$ cat src/rtl/serial_adder.sv
// Bit-serial adder: one full-adder cell with a registered carry, LSB-first, WIDTH cycles per add.
// Optional SERIAL_ADDER_SUB_EN adds a sub input that turns the operation into a - b.
module serial_adder #(
   parameter int WIDTH = 8
) (
   input  logic             clk,
   input  logic             rst,
   input  logic             in_valid,
   output logic             in_ready,
   input  logic [WIDTH-1:0] a,
   input  logic [WIDTH-1:0] b,
   input  logic             cin,
`ifdef SERIAL_ADDER_SUB_EN
   input  logic             sub,
`endif
   output logic             out_valid,
   input  logic             out_ready,
   output logic [WIDTH-1:0] sum,
   output logic             cout
);

   // Valid/ready: a transfer happens on any rising edge where valid and ready are both 1;
   // once out_valid is raised, sum/cout stay frozen until that transfer.
   typedef enum logic [1:0] {IDLE, RUN, DONE} state_t;

   localparam logic [5:0] CNT_LAST = 6'(WIDTH - 1);

   state_t           state, state_next;
   logic [WIDTH-1:0] a_sh, b_sh;
   logic             carry;
   logic [5:0]       cnt;
   logic             bit_s, carry_next, last_bit;
   logic [WIDTH-1:0] b_load;
   logic             c_load;

   always_comb begin
      bit_s      = a_sh[0] ^ b_sh[0] ^ carry;
      carry_next = (a_sh[0] & b_sh[0]) | (a_sh[0] & carry) | (b_sh[0] & carry);
      last_bit   = (cnt == CNT_LAST);
   end

`ifdef SERIAL_ADDER_SUB_EN
   // Subtraction is a + ~b + 1, so the carry register seeds the +1.
   always_comb begin
      b_load = sub ? ~b : b;
      c_load = sub ? 1'b1 : cin;
   end
`else
   always_comb begin
      b_load = b;
      c_load = cin;
   end
`endif

   always_comb begin
      state_next = state;
      in_ready   = 1'b0;
      out_valid  = 1'b0;
      case (state)
         IDLE: begin
            in_ready = 1'b1;
            if (in_valid) state_next = RUN;
         end
         RUN: begin
            if (last_bit) state_next = DONE;
         end
         DONE: begin
            out_valid = 1'b1;
            if (out_ready) state_next = IDLE;
         end
         default: state_next = IDLE;
      endcase
   end

   always_ff @(posedge clk) begin
      if (rst) begin
         state <= IDLE;
         a_sh  <= '0;
         b_sh  <= '0;
         carry <= 1'b0;
         cnt   <= '0;
         sum   <= '0;
         cout  <= 1'b0;
      end else begin
         state <= state_next;
         case (state)
            IDLE: begin
               if (in_valid) begin
                  a_sh  <= a;
                  b_sh  <= b_load;
                  carry <= c_load;
                  cnt   <= '0;
               end
            end
            RUN: begin
               a_sh  <= a_sh >> 1;
               b_sh  <= b_sh >> 1;
               carry <= carry_next;
               sum   <= {bit_s, sum[WIDTH-1:1]};
               cnt   <= cnt + 6'd1;
               if (last_bit) cout <= carry_next;
            end
            default: ;
         endcase
      end
   end

endmodule

$ cat config.mk
export PLATFORM = ihp-sg13g2
export DESIGN_NAME = serial_adder
export DESIGN_NICKNAME = d
export VERILOG_FILES = /design/src/rtl/serial_adder.sv
export SDC_FILE = /design/constraint.sdc
export NUM_CORES = 1
export LEC_CHECK = 0
export BUFFER_PORTS_ARGS = -buffer_cell sg13g2_buf_4
export CORE_MARGIN = 24
export CORE_UTILIZATION = 40
export CTS_CLUSTER_SIZE = 7
export DETAILED_ROUTE_END_ITERATION = 8
export SYNTH_ARGS = -nofsm -noshare
export SYNTH_HDL_FRONTEND = slang
export SYNTH_SLANG_ARGS = --single-unit
$ cat constraint.sdc
create_clock -name clk -period 1.7 [get_ports clk]
set_input_delay 0.255 -clock clk [delete_from_list [all_inputs] [get_ports clk]]
set_output_delay 0.255 -clock clk [all_outputs]
set_load 0.01 [all_outputs]
==> run summary, run 1 <==
Max-fanout violation count: 0
Postcts setup bufs: 0
Critical Path End Type: flop
Post-CTS resize count: 0
CTS Buffer Depth: 2
FP Rows: 23
Rel. slew slack: 91.1%
Worst Path Required: 1.79 ns
Syn Inst Count: 186
Place WS: 0.520 ns
Vias in the first global route: 1,480
Lkg Pwr: 253 nW
Hold/Removal Path Class: primary input to flop
Root Buffer: buf_4
Clock sinks: 34
Synth Register Bits: 34
Syn Area/Cell: 17.3 µm²
Critical path type: flop to flop
Crit path max fanout: 8
Worst r2r src: state[0]$_SDFFE_PP0P_
Startpoint types: flop
Critical path's slowest cell: buf_1
Antenna violations before repair: 0
Period utilization: 69.6%
RSZ-0062 raised after global routing: false
Iteration-0 DRC Markers: 91
Initial Util: 41.4%
# DRC: 0
Pwr dens: 427 nW/µm²
Critical path, cell by cell: buf_1 > nand2b_2 > buf_1 > buf_1 > nand2_1 > a21oi_1
CP max stage delay: 0.21 ns
CTS H-tree depth: 3
Fmax: 0.845 GHz
Routed Antenna Nets: 0
Critical path launch point: state[0]$_SDFFE_PP0P_
Setup TNS: 0 ns
Post-Syn Area: 3220 µm²
Via count: 1,356
Worst-path clk slew: 0.05 ns
CTS Hold Bufs: 0
Die height: 138 µm
Sequential area share after synthesis: 51.8%
Peak supply drop: 3.59 mV
Fin crit period: 1.18 ns
GR Overflow Total: 0
Cts bufs inserted: 9
WL/cell: 20.5 µm
Synth-to-Final Area Change: 23.6%
Hold Vio Cnt, Final: 0
Hpwl dp: 4.16 mm
Reg2reg setup slack: 0.52 ns
Ys Warns: 1
Distinct cells, synth: 28
Port bufs: 31
Nets: 282
MaxCap Viol Count: 0
R2R cell count: 6
Fin worst setup slack: 0.517 ns
Placeable Area: 7760 µm²
Worst-margin pin slew: 0.222 ns
Status: complete, no violations
Hold path start: rst
Hold_ws: 0.190 ns
CP Data Arrival Time: 1.28 ns
DR vias/cell: 5.12
Hold depth: 2
Antenna cell count: 0
Die span in x: 138 µm
CTS tree: built
Cell mode on critical path: buf_1
Finished Core Util: 51.2%
Ratio of cells with drive above 1 in the final layout: 17.4%
Largest net degree at the start of global routing: 9
RD Place Congestion: 0.479
N_taps: 0
Setup Skew: 0.00686 ns
Global Route Usage Sum: 4.30%
Final Max Slew Viols: 0
Global-route wire length before repair: 9.01 mm
Filler instances: 463
IO Count: 32
Worst-Skew Late Latency: 0.23 ns
Drt pass-1 iters: 4
Detailed Route WL: 5.44 mm
Final setup vio count: 0
Die area: 18,900 µm²
[logic make-up (layout without fill, tap and decap cells)]
logic type | count (synthesis) | in the layout | share of synthesized area (%)
simple gates | 92 | 92 | 23.8
flops | 34 | 34 | 51.8
compound gates | 22 | 22 | 6.99
buf+inv | 18 | 64 | 6.72
mux | 17 | 17 | 9.59
xor+xnor | 2 | 2 | 0.903
other cells | 1 | 34 | 0.226
[per-layer routing]
metal	vias up	global-route usage, %	wire length, µm
Metal1	774	-	-
Metal2	572	11.5	3110
Metal3	10	6.32	2290
Metal4	0	0	34
Metal5	-	0	0
[cell usage in the layout (no fill, tap or decap), drive strengths merged]
master / n
tiehi: 34
a21o: 2
nor2b: 2
dfrbpq: 34
o21ai: 3
nor3: 17
inv: 11
nor4: 3
buf: 53
or3: 1
or2: 2
nor2: 44
a221oi: 2
mux2: 17
a22oi: 4
a21oi: 11
nand2: 18
nand2b: 1
xnor2: 2
nand4: 1
and2: 2
nand3: 1
[flip-flops by register name, summed over array words and instances (netlist names)]
name and cells:
b_sh 8, state 2, carry 1, a_sh 8, cout 1, cnt 6, sum 8
[Yosys cell counts]
cell type,n,area (µm²)
buf_4,1,14.5
dfrbpq_1,34,1670
nor3_1,16,145
buf_1,4,29.0
buf_2,3,27.2
nand2_1,18,131
a22oi_1,4,43.4
or3_1,1,12.7
a21o_1,2,25.4
nand4_1,1,10.9
nor2b_1,2,18.1
nand2b_2,1,14.5
or2_1,2,18.1
tiehi,1,7.26
nor2_2,2,21.8
o21ai_1,3,27.2
nand3_1,1,9.07
nor4_2,1,21.8
a221oi_1,2,29.0
a21oi_1,11,99.8
and2_1,2,18.1
nor4_1,2,21.8
mux2_1,17,308
xnor2_1,2,29.0
nor3_2,1,16.3
buf_8,5,118
nor2_1,42,305
inv_1,5,27.2
[metrics by stage]
stage	cells	area [µm²]	power, mW
after floorplan	219	3450	1.26
after global placement	250	3810	1.30
after detailed placement	250	3810	1.30
after CTS	265	3980	1.71
after global routing	265	3980	1.77
final	265	3980	1.70
[critical path: cells and delay by family (launching register included)]
kind / cells / cell delay [ns]
AO/OA/AOI/OAI: 1 / 0.09
buffers and inverters: 3 / 0.56
flip-flops: 1 / 0.19
AND/OR/NAND/NOR: 2 / 0.21
[report_power, final]
group	switching, mW	internal (mW)
combinational	0.0732	0.0765
clock	0.204	0.204
sequential	0.0151	1.13
total	0.292	1.41
[layout make-up]
class	instances	area (µm²)	area share (%)
Sequential cell	34	1670	41.9
Clock buffer	9	131	3.29
Tie cell	34	247	6.21
Clock inverter	6	32.7	0.822
Timing Repair Buffer	44	546	13.7
Inverter	5	27.2	0.685
Multi-Input combinational cell	133	1330	33.4
[final timing paths]
path,endpoint
setup / recovery,sum[0]$_SDFFE_PP0P_
hold / removal,cnt[4]$_SDFFE_PP0P_
hold reg to reg,b_sh[7]$_SDFFE_PP0P_
setup reg to reg,sum[0]$_SDFFE_PP0P_
No activity file was read; power rests on OpenSTA's default activity.
==> run 2: changes to the inputs <==
==> constraint.sdc (replaced) <==
create_clock -name clk -period 1.2 [get_ports clk]
set_input_delay 0.18 -clock clk [delete_from_list [all_inputs] [get_ports clk]]
set_output_delay 0.18 -clock clk [all_outputs]
set_load 0.01 [all_outputs]
==> run 2 against run 1 <==
Compared with the run above: clock power grew 39%; clock-buffer cell count is the same; fmax grew 13%; worst hold slack lost 0.070 ns; die area is the same; first-iteration DRC count shrank 15%; critical path type unchanged.
==> run summary, run 2 (synthesis results as in run 1) <==
Antenna violations before repair: 0 (unchanged)
Fin worst setup slack: 0.155 ns (-0.362 ns)
Placed insts: 253 (+1.2%)
Sw Share: 16.9% (-0.30 points)
Largest net degree at the start of global routing: 9 (unchanged)
Worst Path Required: 1.30 ns (-0.49 ns)
Initial Util: 41.4% (unchanged)
Die height: 138 µm (unchanged)
WL/cell: 20.3 µm (-1.1%)
Postcts setup bufs: 0 (unchanged)
RSZ-0062 raised after global routing: false
CP max stage delay: 0.26 ns (+0.05 ns)
Detailed Route WL: 5.44 mm (about the same)
Fmax: 0.957 GHz (+13%)
Top flop regs: a_sh (8), b_sh (8), sum (8)
DP Area: 3840 µm² (+0.62%)
Startpoint types: flop
Fin crit period: 1.04 ns (-0.138 ns)
Place WS: 0.161 ns (-0.359 ns)
Setup Skew: 0.00389 ns (-0.00297 ns)
Port bufs: 31 (unchanged)
CTS tree: built
Placeable Area: 7760 µm² (unchanged)
DRT Metal2 WL: 3.14 mm (+0.84%)
Cts bufs inserted: 9 (unchanged)
Synth-to-Final Area Change: 24.4%
Critical Path End Type: flop
Worst-path clk slew: 0.04 ns (about the same)
Most common cell after layout, fill and taps aside: nor2_1
Hold_ws: 0.121 ns (-0.0699 ns)
Rel. slew slack: 92.1% (+0.94 points)
Fin cells: 268 (+1.1%)
N_taps: 0 (unchanged)
Detail Route Metal4 WL: 52 µm (+53%)
Iteration-0 DRC Markers: 77 (-15%)
Ratio of cells with drive above 1 in the final layout: 17.5% (+0.18 points)
Hpwl dp: 4.12 mm (-0.88%)
Post-CTS resize count: 0 (unchanged)
CTS Buffer Depth: 2 (unchanged)
IO Count: 32 (unchanged)
Vias in the first global route: 1,447 (-2.2%)
Worst-margin pin slew: 0.199 ns (-0.0236 ns)
CP delay by family, top: flip-flops
Via count: 1,361 (+0.37%)
Pwr dens: 600 nW/µm² (+40%)
Root Buffer: buf_4
Drt pass-1 iters: 4 (unchanged)
Antenna cell count: 0 (unchanged)
Setup TNS: 0 ns (unchanged)
FP Rows: 23 (unchanged)
Metal3 routed WL: 2.25 mm (-1.8%)
Buffers & Inverters on Critical Path: 1 (-2)
MaxCap Viol Count: 0 (unchanged)
Global Route Usage Sum: 4.27% (-0.031 points)
Status: complete, no violations
Seq pwr share: 67.4% (+0.2 points)
Hold Vio Cnt, Final: 0 (unchanged)
Finished Core Util: 51.5% (+0.30 points)
Nets: 285 (+1.1%)
# DRC: 0 (unchanged)
Worst-Skew Late Latency: 0.22 ns (about the same)
Die span in x: 138 µm (unchanged)
Max-fanout violation count: 0 (unchanged)
Final setup vio count: 0 (unchanged)
Final Cell Area: 4000 µm² (+0.59%)
Gate power share: 8.8% (about the same)
Die area: 18,900 µm² (unchanged)
CP Data Arrival Time: 1.15 ns (-0.13 ns)
Final Max Slew Viols: 0 (unchanged)
Critical path type: flop to flop
Routed Antenna Nets: 0 (unchanged)
Peak supply drop: 3.81 mV (+6.2%)
Int Pwr: 1.99 mW (+42%)
GR Overflow Total: 0 (unchanged)
RD Place Congestion: 0.478 (-0.29%)
Lkg Pwr: 254 nW (+0.15%)
Crit path max fanout: 8 (unchanged)
Tot Pwr: 2.40 mW (+41%)
CTS Hold Bufs: 0 (unchanged)
Sw Pwr: 405 µW (+39%)
Global-route wire length before repair: 8.88 mm (-1.5%)
Hold/Removal Path Class: primary input to flop
Clock sinks: 34 (unchanged)
Commonest cells after routing, fill and taps aside: nor2_1, buf_4, dfrbpq_1, tiehi, nand2_1
DR vias/cell: 5.08 (-0.75%)
Critical path, cell by cell: nand2b_2 > buf_1 > mux2_1 > nor2_1 > nor3_1
Period utilization: 87.1% (+17 points)
Clock network fraction of design power: 23.7% (-0.3 points)
CTS H-tree depth: 3 (unchanged)
Critical path's slowest cell: dfrbpq_1
[run 2: cell count changes in the layout (fill, tap and decap cells not counted)]
| cell | change |
|---|---|
| buf_2 | +1 |
| buf_1 | +2 |
[run 2: metal layers]
metal,share of wire [%],up-vias,global-route usage (%)
Metal4,0.96,0,0
Metal2,58,581,11.3
Metal1,-,776,-
Metal5,0,-,0
Metal3,41,4,6.36
[run 2: worst register-to-register path, stage delays in order, from the launching register on]
cell and delay, ns:
dfrbpq_1 0.26, nand2b_2 0.15, buf_1 0.20, mux2_1 0.21
nor2_1 0.06, nor3_1 0.04
[run 2: final cells by class]
class | instances | area [µm²]
repair buffers | 47 | 570
flip-flops and latches | 34 | 1670
clock buffers | 9 | 131
multi-input cells | 133 | 1330
clock inverters | 6 | 32.7
tie cells | 34 | 247
inverters | 5 | 27.2
fillers | 458 | 3760
[run 2: final timing paths]
kind | from | end | slack (ns) | cells after the start
worst max-delay path | state[1]$_SDFFE_PP0P_ | a_sh[5]$_SDFFE_PP0P_ | 0.16 | 5
worst min-delay path | rst | b_sh[0]$_SDFFE_PP0P_ | 0.12 | 2
worst max register to register | state[1]$_SDFFE_PP0P_ | a_sh[5]$_SDFFE_PP0P_ | 0.16 | 5
worst min register to register | sum[0]$_SDFFE_PP0P_ | sum[0]$_SDFFE_PP0P_ | 0.30 | 2
[run 2: power by group through the flow]
stage | clock network (mW) | logic, mW | registers [mW]
3_5_place_dp | 0 | 0.212 | 1.64
4_1_cts | 0.599 | 0.213 | 1.62
2_1_floorplan | 0 | 0.163 | 1.63
5_1_grt | 0.648 | 0.240 | 1.62
6_report | 0.569 | 0.212 | 1.62
3_3_place_gp | 0 | 0.212 | 1.64
==> run 3: changes to the inputs <==
--- a/config.mk
+++ b/config.mk
@@ -5,6 +5,7 @@
 export SDC_FILE = /design/constraint.sdc
 export NUM_CORES = 1
 export LEC_CHECK = 0
+export ABC_AREA = 1
 export BUFFER_PORTS_ARGS = -buffer_cell sg13g2_buf_4
 export CORE_MARGIN = 24
 export CORE_UTILIZATION = 40
==> run 3 against run 2 <==
Compared with the run above: worst hold slack worse by 0.010 ns; core utilization up 3.0 points; largest power group unchanged; combinational power up 21%; routed wire length up 0.68%; clock-buffer cell count unchanged; critical endpoint is now cnt[2]$_SDFFE_PP0P_; sequential power up 2%; flip-flop and latch count unchanged; fmax up 7.5%; total power up 3.5%; final cell count up 5.2%; global-route usage up 0.22 points.
==> run summary, run 3 <==
Status: complete, no violations
Ys Warns: 1 (unchanged)
Cts bufs inserted: 9 (unchanged)
Fin crit period: 0.972 ns (-0.0726 ns)
Synth area leaders: dfrbpq_1, a21oi_1, o21ai_1
Critical Path End Type: flop
Placed insts: 267 (+5.5%)
Die area: 18,300 µm² (-3.3%)
Via count: 1,422 (+4.5%)
Nets: 299 (+4.9%)
Clock network fraction of design power: 23.0% (-0.7 points)
Antenna cell count: 0 (unchanged)
Postcts setup bufs: 0 (unchanged)
Top flop regs: a_sh (8), b_sh (8), sum (8)
Die span in x: 135 µm (-1.7%)
Final setup vio count: 0 (unchanged)
Synth Register Bits: 34 (unchanged)
Pwr dens: 631 nW/µm² (+5.2%)
Hold/Removal Path Class: primary input to flop
Final Max Slew Viols: 0 (unchanged)
Fin cells: 282 (+5.2%)
WL/cell: 19.4 µm (-4.3%)
Antenna violations before repair: 0 (unchanged)
Sw Share: 17.8% (+0.91 points)
Cell taking the most area after synthesis: dfrbpq_1
RD Place Congestion: 0.460 (-3.6%)
Dominant synthesized flop cell: dfrbpq_1
DP Area: 3770 µm² (-1.7%)
Critical path type: flop to flop
Root Buffer: buf_4
Critical path's slowest cell: dfrbpq_1
Worst-path clk slew: 0.04 ns (about the same)
Critical path, cell by cell: nand2_1 > buf_8 > buf_1 > a21oi_1 > a22oi_1 > nor2_1
Tot Pwr: 2.48 mW (+3.5%)
Placeable Area: 7220 µm² (-6.9%)
Fmax: 1.03 GHz (+7.5%)
Most common cell after layout, fill and taps aside: a21oi_1
MaxCap Viol Count: 0 (unchanged)
Post-synth top cells: a21oi_1, dfrbpq_1, o21ai_1, nand2_1, nor2_1
Hpwl dp: 4.35 mm (+5.5%)
Routed Antenna Nets: 0 (unchanged)
CTS tree: built
Largest net degree at the start of global routing: 9 (unchanged)
Buffers & Inverters on Critical Path: 2 (+1)
Share of the synthesized area in the top cell type: 54.6% (+2.8 points)
CP Data Arrival Time: 1.07 ns (-0.08 ns)
CP delay by family, top: buffers and inverters
Clock sinks: 34 (unchanged)
FP Rows: 22 (-4.3%)
Ratio of cells with drive above 1 in the final layout: 15.6% (-1.9 points)
Worst Path Required: 1.30 ns (about the same)
Initial Util: 42.2% (+0.82 points)
Detailed Route WL: 5.48 mm (+0.68%)
Int Pwr: 2.04 mW (+2.4%)
Max-fanout violation count: 0 (unchanged)
Post-CTS resize count: 0 (unchanged)
Port bufs: 31 (unchanged)
Hold Vio Cnt, Final: 0 (unchanged)
Peak supply drop: 4.21 mV (+10%)
IO Count: 32 (unchanged)
Vias in the first global route: 1,460 (+0.90%)
Syn Inst Count: 196 (+5.4%)
DR vias/cell: 5.04 (-0.71%)
Die height: 135 µm (-1.7%)
Synth-to-Final Area Change: 29.0%
Worst-Skew Late Latency: 0.22 ns (about the same)
Critical path launch point: state[0]$_SDFFE_PP0P_
Most frequent cell after synthesis: a21oi_1
Gate power share: 10.3% (+1.5 points)
Lkg Pwr: 219 nW (-14%)
Sw Pwr: 442 µW (+9.1%)
Setup Skew: 0.00721 ns (+0.00332 ns)
Crit path max fanout: 8 (unchanged)
RSZ-0062 raised after global routing: false
# DRC: 0 (unchanged)
Seq pwr share: 66.7% (-0.7 points)
Rel. slew slack: 91.8% (-0.23 points)
Distinct cells, synth: 18 (-36%)
CP max stage delay: 0.23 ns (-0.03 ns)
Period utilization: 81.0% (-6.0 points)
Final Cell Area: 3940 µm² (-1.6%)
CTS H-tree depth: 3 (unchanged)
GR Overflow Total: 0 (unchanged)
Filler instances: 443 (-3.3%)
Global Route Usage Sum: 4.48% (+0.22 points)
CTS Buffer Depth: 2 (unchanged)
Area of the multi-input gates: 1170 µm² (-11%)
Iteration-0 DRC Markers: 56 (-27%)
CTS Hold Bufs: 0 (unchanged)
Setup TNS: 0 ns (unchanged)
Global-route wire length before repair: 8.95 mm (+0.81%)
Sequential area share after synthesis: 54.6% (+2.8 points)
Register area: 1670 µm² (unchanged)
Startpoint types: flop
Worst-margin pin slew: 0.205 ns (+0.00583 ns)
N_taps: 0 (unchanged)
Hold path start: rst
Worst r2r src: state[0]$_SDFFE_PP0P_
Hold_ws: 0.110 ns (-0.0101 ns)
Commonest cells after routing, fill and taps aside: a21oi_1, buf_4, dfrbpq_1, tiehi, o21ai_1
Post-Syn Area: 3050 µm² (-5.1%)
Drt pass-1 iters: 4 (unchanged)
Syn Area/Cell: 15.6 µm² (-9.9%)
-- run 3: cell types whose count changed in the layout (fill, tap and decap cells not counted), sizes merged, moves of 2 or more --
cell    before  now
nor2        44   19
nor4         3    0
a21o         2    0
nand2       18   20
and2         2    0
nor2b        2   16
a221oi       2    0
or2          2    0
a21oi       11   42
inv         11   22
mux2        17    0
nor3        17    3
o21ai        3   26
-- run 3: worst register-to-register path: cells and delay by family, from the launching register on --
kind	cells	stage delay [ns]
and+or+nand+nor	2	0.22
DFF	1	0.23
buffers and inverters	2	0.24
AOI/OAI and AO/OA	2	0.16
-- run 3: power by group through the flow --
stage | registers, mW | clock network (mW) | logic (mW)
after detailed placement | 1.67 | 0 | 0.258
final | 1.66 | 0.572 | 0.256
after floorplan | 1.67 | 0 | 0.153
after global routing | 1.66 | 0.642 | 0.289
after CTS | 1.66 | 0.592 | 0.259
after global placement | 1.67 | 0 | 0.256
-- run 3: cell families (layout without fill, tap and decap cells) --
family	after synthesis	after routing	synth area share [%]
flip-flops	34	34	54.6
buffers and inverters	26	79	6.72
XOR/XNOR	2	2	0.951
AND/OR/NAND/NOR	62	62	16.2
AO/OA/AOI/OAI	71	71	21.3
other	1	34	0.238
-- run 3: path summary, 6_finish.rpt --
path                                end  slack [ns]  cells after the start
hold reg to reg     cnt[1]$_SDFFE_PP0P_        0.29                      2
setup reg to reg    cnt[2]$_SDFFE_PP0P_        0.23                      6
setup / recovery    cnt[2]$_SDFFE_PP0P_        0.23                      6
hold / removal    state[0]$_SDFFE_PP0P_        0.11                      2
-- run 3: per-layer routing --
| metal | global-route usage [%] | vias up | share of wire (%) | routed length [µm] |
|---|---|---|---|---|
| Metal5 | 0 | - | 0 | 0 |
| Metal4 | 0 | 0 | 2.0 | 111 |
| Metal3 | 6.85 | 20 | 43 | 2350 |
| Metal2 | 11.7 | 590 | 55 | 3010 |
| Metal1 | - | 812 | - | - |
-- run 3: metrics by stage --
stage	setup slack (ns)	utilization [%]
2_1_floorplan	0.327	-
3_3_place_gp	0.229	52.2
3_5_place_dp	0.233	52.2
4_1_cts	0.224	54.5
5_1_grt	0.0693	54.5
6_report	0.228	54.5
-- run 3: layout make-up --
cell class,instances,share of cell area (%)
flip-flops and latches,34,42.3
multi-input cells,135,29.8
repair buffers,48,15.1
tie cells,34,6.27
clock buffers,9,3.32
inverters,16,2.35
clock inverters,6,0.830
